**config.mk**
```make
export PLATFORM = ihp-sg13g2
export DESIGN_NAME = if_stage_flat
export DESIGN_NICKNAME = d
export VERILOG_FILES = /design/src/rtl/if_stage_if.sv /design/src/rtl/if_stage.sv /design/src/flat_wrapper.sv
export SDC_FILE = /design/constraint.sdc
export NUM_CORES = 1
export LEC_CHECK = 0
export BUFFER_PORTS_ARGS = -buffer_cell sg13g2_buf_2
export CAP_MARGIN = 10
export CORE_AREA = 35 35 189 192
export DETAILED_ROUTE_END_ITERATION = 12
export DIE_AREA = 0 0 224 227
export GPL_TIMING_DRIVEN = 1
export PLACE_DENSITY = 0.95
export SLEW_MARGIN = 20
export SYNTH_ARGS = -nofsm -noshare
export SYNTH_HDL_FRONTEND = slang
export SYNTH_SLANG_ARGS = --single-unit
```
**constraint.sdc**
```tcl
create_clock -name clk -period 8.2 [get_ports clk]
set_clock_uncertainty 0.2 [all_clocks]
set_input_delay 0.82 -clock clk [delete_from_list [all_inputs] [get_ports clk]]
set_output_delay 0.82 -clock clk [all_outputs]
set_load 0.05 [all_outputs]
```
**src/rtl/if_stage_if.sv**
```systemverilog
// Fetch-stage bus: hazard/redirect controls from later stages, the
// instruction-memory address/data pair, and the IF/ID register outputs.
// The fetch stage is the slave; the surrounding pipeline is the master.
interface if_stage_if;
  logic        stall;
  logic        flush;
  logic        redirect_valid;
  logic [31:0] redirect_pc;
  logic [31:0] inst_addr;
  logic [31:0] inst;
  logic [31:0] if_id_inst;
  logic [31:0] if_id_pc;
  logic [31:0] if_id_pc_plus4;
  logic        if_id_valid;
  logic        addr_err;
  logic [31:0] fetch_count;

  modport master (
    output stall, flush, redirect_valid, redirect_pc, inst,
    input  inst_addr, if_id_inst, if_id_pc, if_id_pc_plus4, if_id_valid,
           addr_err, fetch_count
  );

  modport slave (
    input  stall, flush, redirect_valid, redirect_pc, inst,
    output inst_addr, if_id_inst, if_id_pc, if_id_pc_plus4, if_id_valid,
           addr_err, fetch_count
  );
endinterface

```
**src/rtl/if_stage.sv**
```systemverilog
// Instruction-fetch stage: owns the PC, addresses the zero-latency
// instruction memory and fills the IF/ID pipeline register.
// Per-edge priority: redirect > stall > flush > normal fetch.
module if_stage #(
  parameter logic [31:0] RESET_PC = 32'h0000_0000
) (
  input  logic  clk,
  input  logic  rst,
  if_stage_if.slave bus
);

  logic [31:0] pc_q,       pc_d;
  logic [31:0] inst_q,     inst_d;
  logic [31:0] id_pc_q,    id_pc_d;
  logic [31:0] id_pc4_q,   id_pc4_d;
  logic        valid_q,    valid_d;
  logic        addr_err_q, addr_err_d;
  logic [31:0] count_q,    count_d;
  logic [31:0] pc_plus4;

  assign pc_plus4 = pc_q + 32'd4;

  // Next-state selection; a stall drops any concurrent flush because
  // decode re-presents it once the stall clears.
  always_comb begin
    pc_d       = pc_q;
    inst_d     = inst_q;
    id_pc_d    = id_pc_q;
    id_pc4_d   = id_pc4_q;
    valid_d    = valid_q;
    addr_err_d = 1'b0;
    count_d    = count_q;
    if (bus.redirect_valid) begin
      pc_d       = {bus.redirect_pc[31:2], 2'b00};
      inst_d     = 32'h0;
      id_pc_d    = 32'h0;
      id_pc4_d   = 32'h0;
      valid_d    = 1'b0;
      addr_err_d = (bus.redirect_pc[1:0] != 2'b00);
    end else if (bus.stall) begin
      pc_d = pc_q;
    end else if (bus.flush) begin
      pc_d     = pc_plus4;
      inst_d   = 32'h0;
      id_pc_d  = 32'h0;
      id_pc4_d = 32'h0;
      valid_d  = 1'b0;
    end else begin
      pc_d     = pc_plus4;
      inst_d   = bus.inst;
      id_pc_d  = pc_q;
      id_pc4_d = pc_plus4;
      valid_d  = 1'b1;
      count_d  = count_q + 32'd1;
    end
  end

  // State registers with asynchronous reset overriding everything.
  always_ff @(posedge clk or posedge rst) begin
    if (rst) begin
      pc_q       <= RESET_PC;
      inst_q     <= 32'h0;
      id_pc_q    <= 32'h0;
      id_pc4_q   <= 32'h0;
      valid_q    <= 1'b0;
      addr_err_q <= 1'b0;
      count_q    <= 32'h0;
    end else begin
      pc_q       <= pc_d;
      inst_q     <= inst_d;
      id_pc_q    <= id_pc_d;
      id_pc4_q   <= id_pc4_d;
      valid_q    <= valid_d;
      addr_err_q <= addr_err_d;
      count_q    <= count_d;
    end
  end

  assign bus.inst_addr      = pc_q;
  assign bus.if_id_inst     = inst_q;
  assign bus.if_id_pc       = id_pc_q;
  assign bus.if_id_pc_plus4 = id_pc4_q;
  assign bus.if_id_valid    = valid_q;
  assign bus.addr_err       = addr_err_q;
  assign bus.fetch_count    = count_q;

endmodule

```
**src/flat_wrapper.sv**
```systemverilog
// flat-port wrapper written by rule: the top's interface ports become plain ports
module if_stage_flat 
#(
  parameter logic [31:0] RESET_PC = 32'h0000_0000
)
  (clk, rst, bus_stall, bus_flush, bus_redirect_valid, bus_redirect_pc, bus_inst, bus_inst_addr, bus_if_id_inst, bus_if_id_pc, bus_if_id_pc_plus4, bus_if_id_valid, bus_addr_err, bus_fetch_count);
  if_stage_if bus_i ();
  input  logic clk;
  input  logic rst;
  input wire logic [$bits(bus_i.stall)-1:0] bus_stall;
  input wire logic [$bits(bus_i.flush)-1:0] bus_flush;
  input wire logic [$bits(bus_i.redirect_valid)-1:0] bus_redirect_valid;
  input wire logic [$bits(bus_i.redirect_pc)-1:0] bus_redirect_pc;
  input wire logic [$bits(bus_i.inst)-1:0] bus_inst;
  output wire logic [$bits(bus_i.inst_addr)-1:0] bus_inst_addr;
  output wire logic [$bits(bus_i.if_id_inst)-1:0] bus_if_id_inst;
  output wire logic [$bits(bus_i.if_id_pc)-1:0] bus_if_id_pc;
  output wire logic [$bits(bus_i.if_id_pc_plus4)-1:0] bus_if_id_pc_plus4;
  output wire logic [$bits(bus_i.if_id_valid)-1:0] bus_if_id_valid;
  output wire logic [$bits(bus_i.addr_err)-1:0] bus_addr_err;
  output wire logic [$bits(bus_i.fetch_count)-1:0] bus_fetch_count;
  assign bus_i.stall = bus_stall;
  assign bus_i.flush = bus_flush;
  assign bus_i.redirect_valid = bus_redirect_valid;
  assign bus_i.redirect_pc = bus_redirect_pc;
  assign bus_i.inst = bus_inst;
  assign bus_inst_addr = bus_i.inst_addr;
  assign bus_if_id_inst = bus_i.if_id_inst;
  assign bus_if_id_pc = bus_i.if_id_pc;
  assign bus_if_id_pc_plus4 = bus_i.if_id_pc_plus4;
  assign bus_if_id_valid = bus_i.if_id_valid;
  assign bus_addr_err = bus_i.addr_err;
  assign bus_fetch_count = bus_i.fetch_count;
  if_stage #(.RESET_PC(RESET_PC)) u_core (.clk(clk), .rst(rst), .bus(bus_i));
endmodule
```
==> load_flow_metrics.sql <==
INSERT INTO impl_metrics (metric_group, metric, value, unit) VALUES
('layout', 'post_route_cells_drive_above_1_share', '0.280', ''),
('die', 'floorplan.io_pins', '231', ''),
('die', 'start_util', '0.558', ''),
('pwr', 'design_power_total', '2.17', 'mW'),
('critical_path', 'r2r_setup_slack', '5.76', 'ns'),
('layout', 'layout.nets', '1065', ''),
('worst_hold_path', 'hold_end', 'u_core.bus.if_id_pc_plus4[31]', ''),
('critical_path', 'timing.reg2reg.worst_path_depth', '7', ''),
('critical_path', 'path_max_fanout', '8', ''),
('timing', 'fmax', '410', 'MHz'),
('synthesis', 'syn_area_per_cell', '18.4', 'um2'),
('synthesis', 'yosysUniqueCellTypes', '28', ''),
('global_routing', 'grt_pass1_vias', '6141', ''),
('pwr', 'power.static_leakage', '554', 'nW'),
('critical_path', 'worst_ep_required_time', '8.25', 'ns'),
('synthesis', 'synth.ff_latch_count', '156', ''),
('global_routing', 'antenna_found_initial', '0', ''),
('cts', 'ctsHtreeMaxLevel', '5', ''),
('global_routing', 'grt_pass1_wl', '49200', 'um'),
('layout', 'area_delta_synth_final', '27.8', '%'),
('timing', 'whs', '0.0827', 'ns'),
('drt', 'vias_per_inst', '6.17', ''),
('synthesis', 'synth_cells', '704', ''),
('worst_hold_path', 'hold_crit_depth', '2', ''),
('layout', 'filler_cell_count', '956', ''),
('drt', 'wl_metal2', '17300', 'um'),
('placement', 'port_buffers', '224', ''),
('synthesis', 'synth_top_cell_by_area', 'dfrbpq_1', ''),
('cts', 'cts-buffers-inserted', '49', ''),
('drt', 'routed_wirelength', '34300', 'um'),
('status', 'run_status', 'finished with violations', ''),
('critical_path', 'crit-reg2reg-launch', 'u_core.bus.inst_addr[11]', ''),
('layout', 'diodes', '0', ''),
('cts', 'clkSinkCount', '156', ''),
('cts', 'post_cts_resize_count', '0', ''),
('cts', 'cts_max_path_buffers', '3', ''),
('drt', 'post-route-drc-count', '0', ''),
('synthesis', 'syn-cell-area', '13000', 'um2'),
('drt', 'detailroute.wirelength.metal3', '15600', 'um'),
('timing', 'slew_headroom', '0.712', ''),
('drt', 'metal4_wirelength', '1420', 'um'),
('timing', 'finalHoldViolations', '0', ''),
('die', 'rows', '40', ''),
('timing', 'fanout_violations', '1', ''),
('cts', 'clock_tree_from_tritoncts', 'built', ''),
('drt', 'drt_iter0_drc', '327', ''),
('global_routing', 'grt_util_all_layers', '0.0870', ''),
('critical_path', 'worst-endpoint-arrival', '2.49', 'ns'),
('synthesis', 'synth_warnings', '1', ''),
('timing', 'layout_min_cycle_time', '2.44', 'ns'),
('pwr', 'power_per_cell_area', '131', 'nW/um2'),
('critical_path', 'startpoint_class', 'flop', ''),
('timing', 'setup_viol', '0', ''),
('critical_path', 'cp-end-kind', 'flop', ''),
('critical_path', 'timing.setup.critical_path_class', 'reg -> reg', ''),
('drt', 'vias_after_detailed_routing', '6155', ''),
('global_routing', 'maximum_number_of_pins_on_one_net_before_global_route_repair', '17', ''),
('timing', 'tightestPinTransition', '0.722', 'ns'),
('critical_path', 'cp_max_stage_delay', '0.63', 'ns'),
('die', 'die_h', '227', 'um'),
('critical_path', 'critical_path.slowest_cell', 'nor4_1', ''),
('cts', 'clock-root-buffer', 'buf_8', ''),
('synthesis', 'synth_top_flop_cell', 'dfrbpq_1', ''),
('status', 'violated_checks', 'max-fanout violations', ''),
('timing', 'final.setup.worst_slack', '5.76', 'ns'),
('critical_path', 'critical_path.n_buffers_inverters', '2', ''),
('worst_hold_path', 'worst_hold_path_type', 'reg -> reg', ''),
('die', 'die_area', '50800', 'um2'),
('cts', 'cts.clk_slew.worst_paths', '0.02', 'ns'),
('worst_hold_path', 'min_from', 'u_core.bus.if_id_pc_plus4[31]', ''),
('pwr', 'irDropWorstVdd', '1970', 'uV');
## worst min-delay path: cells and delay by family (launching register included)
| kind | cells | cell delay (ns) |
|---|---|---|
| DFF | 1 | 0.17 |
| AOI/OAI and AO/OA | 1 | 0.04 |
| and+or+nand+nor | 1 | 0.04 |
## power breakdown
group          internal, mW  switching (mW)
combinational        0.0638           0.151
sequential             1.08          0.0347
clock                 0.579           0.254
## flip-flops by register name, indices dropped and copies added (netlist names)
name	count
u_core.bus.fetch_count	32
u_core.bus.if_id_inst	32
u_core.bus.if_id_pc	30
u_core.bus.if_id_pc_plus4	30
u_core.bus.inst_addr	30
u_core.bus.addr_err	1
u_core.bus.if_id_valid	1
## metal layers
metal / track usage / part of all wire
Metal5: 0 / 0
Metal4: 0.00195 / 0.041
Metal3: 0.141 / 0.45
Metal2: 0.213 / 0.50
## area by class of cell
cell class,instances,area [um2],area share
clock buffers,49,1500,0.0908
clock inverters,4,21.8,0.00131
inverters,85,463,0.0279
multi-input cells,400,4310,0.261
flip-flops and latches,156,7640,0.462
tie cells,6,43.5,0.00263
repair buffers,298,2570,0.155
## logic make-up (layout without fill, tap and decap cells)
logic type / count (synthesis) / after routing / synth area share
compound gates: 117 / 117 / 0.0921
mux: 7 / 7 / 0.00980
other cells: 1 / 6 / 0.000560
flops: 156 / 156 / 0.590
buf+inv: 147 / 436 / 0.0769
simple gates: 185 / 185 / 0.129
xor+xnor: 91 / 91 / 0.102
## worst max path at each step
stage | from | to | depth (start not counted)
floorplan | rst | u_core.bus.addr_err | 1
global placement | rst | u_core.bus.if_id_pc_plus4[28] | 8
detailed placement | rst | u_core.bus.if_id_pc_plus4[28] | 8
CTS | u_core.bus.inst_addr[11] | u_core.bus.inst_addr[31] | 7
global route | u_core.bus.inst_addr[7] | u_core.bus.inst_addr[31] | 7
finish | u_core.bus.inst_addr[11] | u_core.bus.inst_addr[31] | 7
## cell usage in the layout, fill, tap and decap left out, drive strengths merged
cell / synthesis / routed
tielo: 1 / 6
nor4: 11 / 11
dfrbpq: 156 / 156
a22oi: 72 / 72
nand2: 70 / 70
and2: 6 / 6
nand4: 21 / 21
nor2: 20 / 20
nand2b: 1 / 1
xnor2: 46 / 46
inv: 85 / 89
and3: 5 / 5
buf: 62 / 347
and4: 2 / 2
nand3: 26 / 26
o21ai: 44 / 44
nand3b: 1 / 1
a21o: 1 / 1
mux2: 7 / 7
or3: 2 / 2
nor2b: 4 / 4
xor2: 45 / 45
nor3: 16 / 16
## metrics by stage
stage	utilization	cells
after floorplan	-	709
after global placement	0.647	945
after detailed placement	0.647	945
after CTS	0.713	998
after global routing	0.713	998
final	0.713	998
No activity file was read; power rests on OpenSTA's default activity.
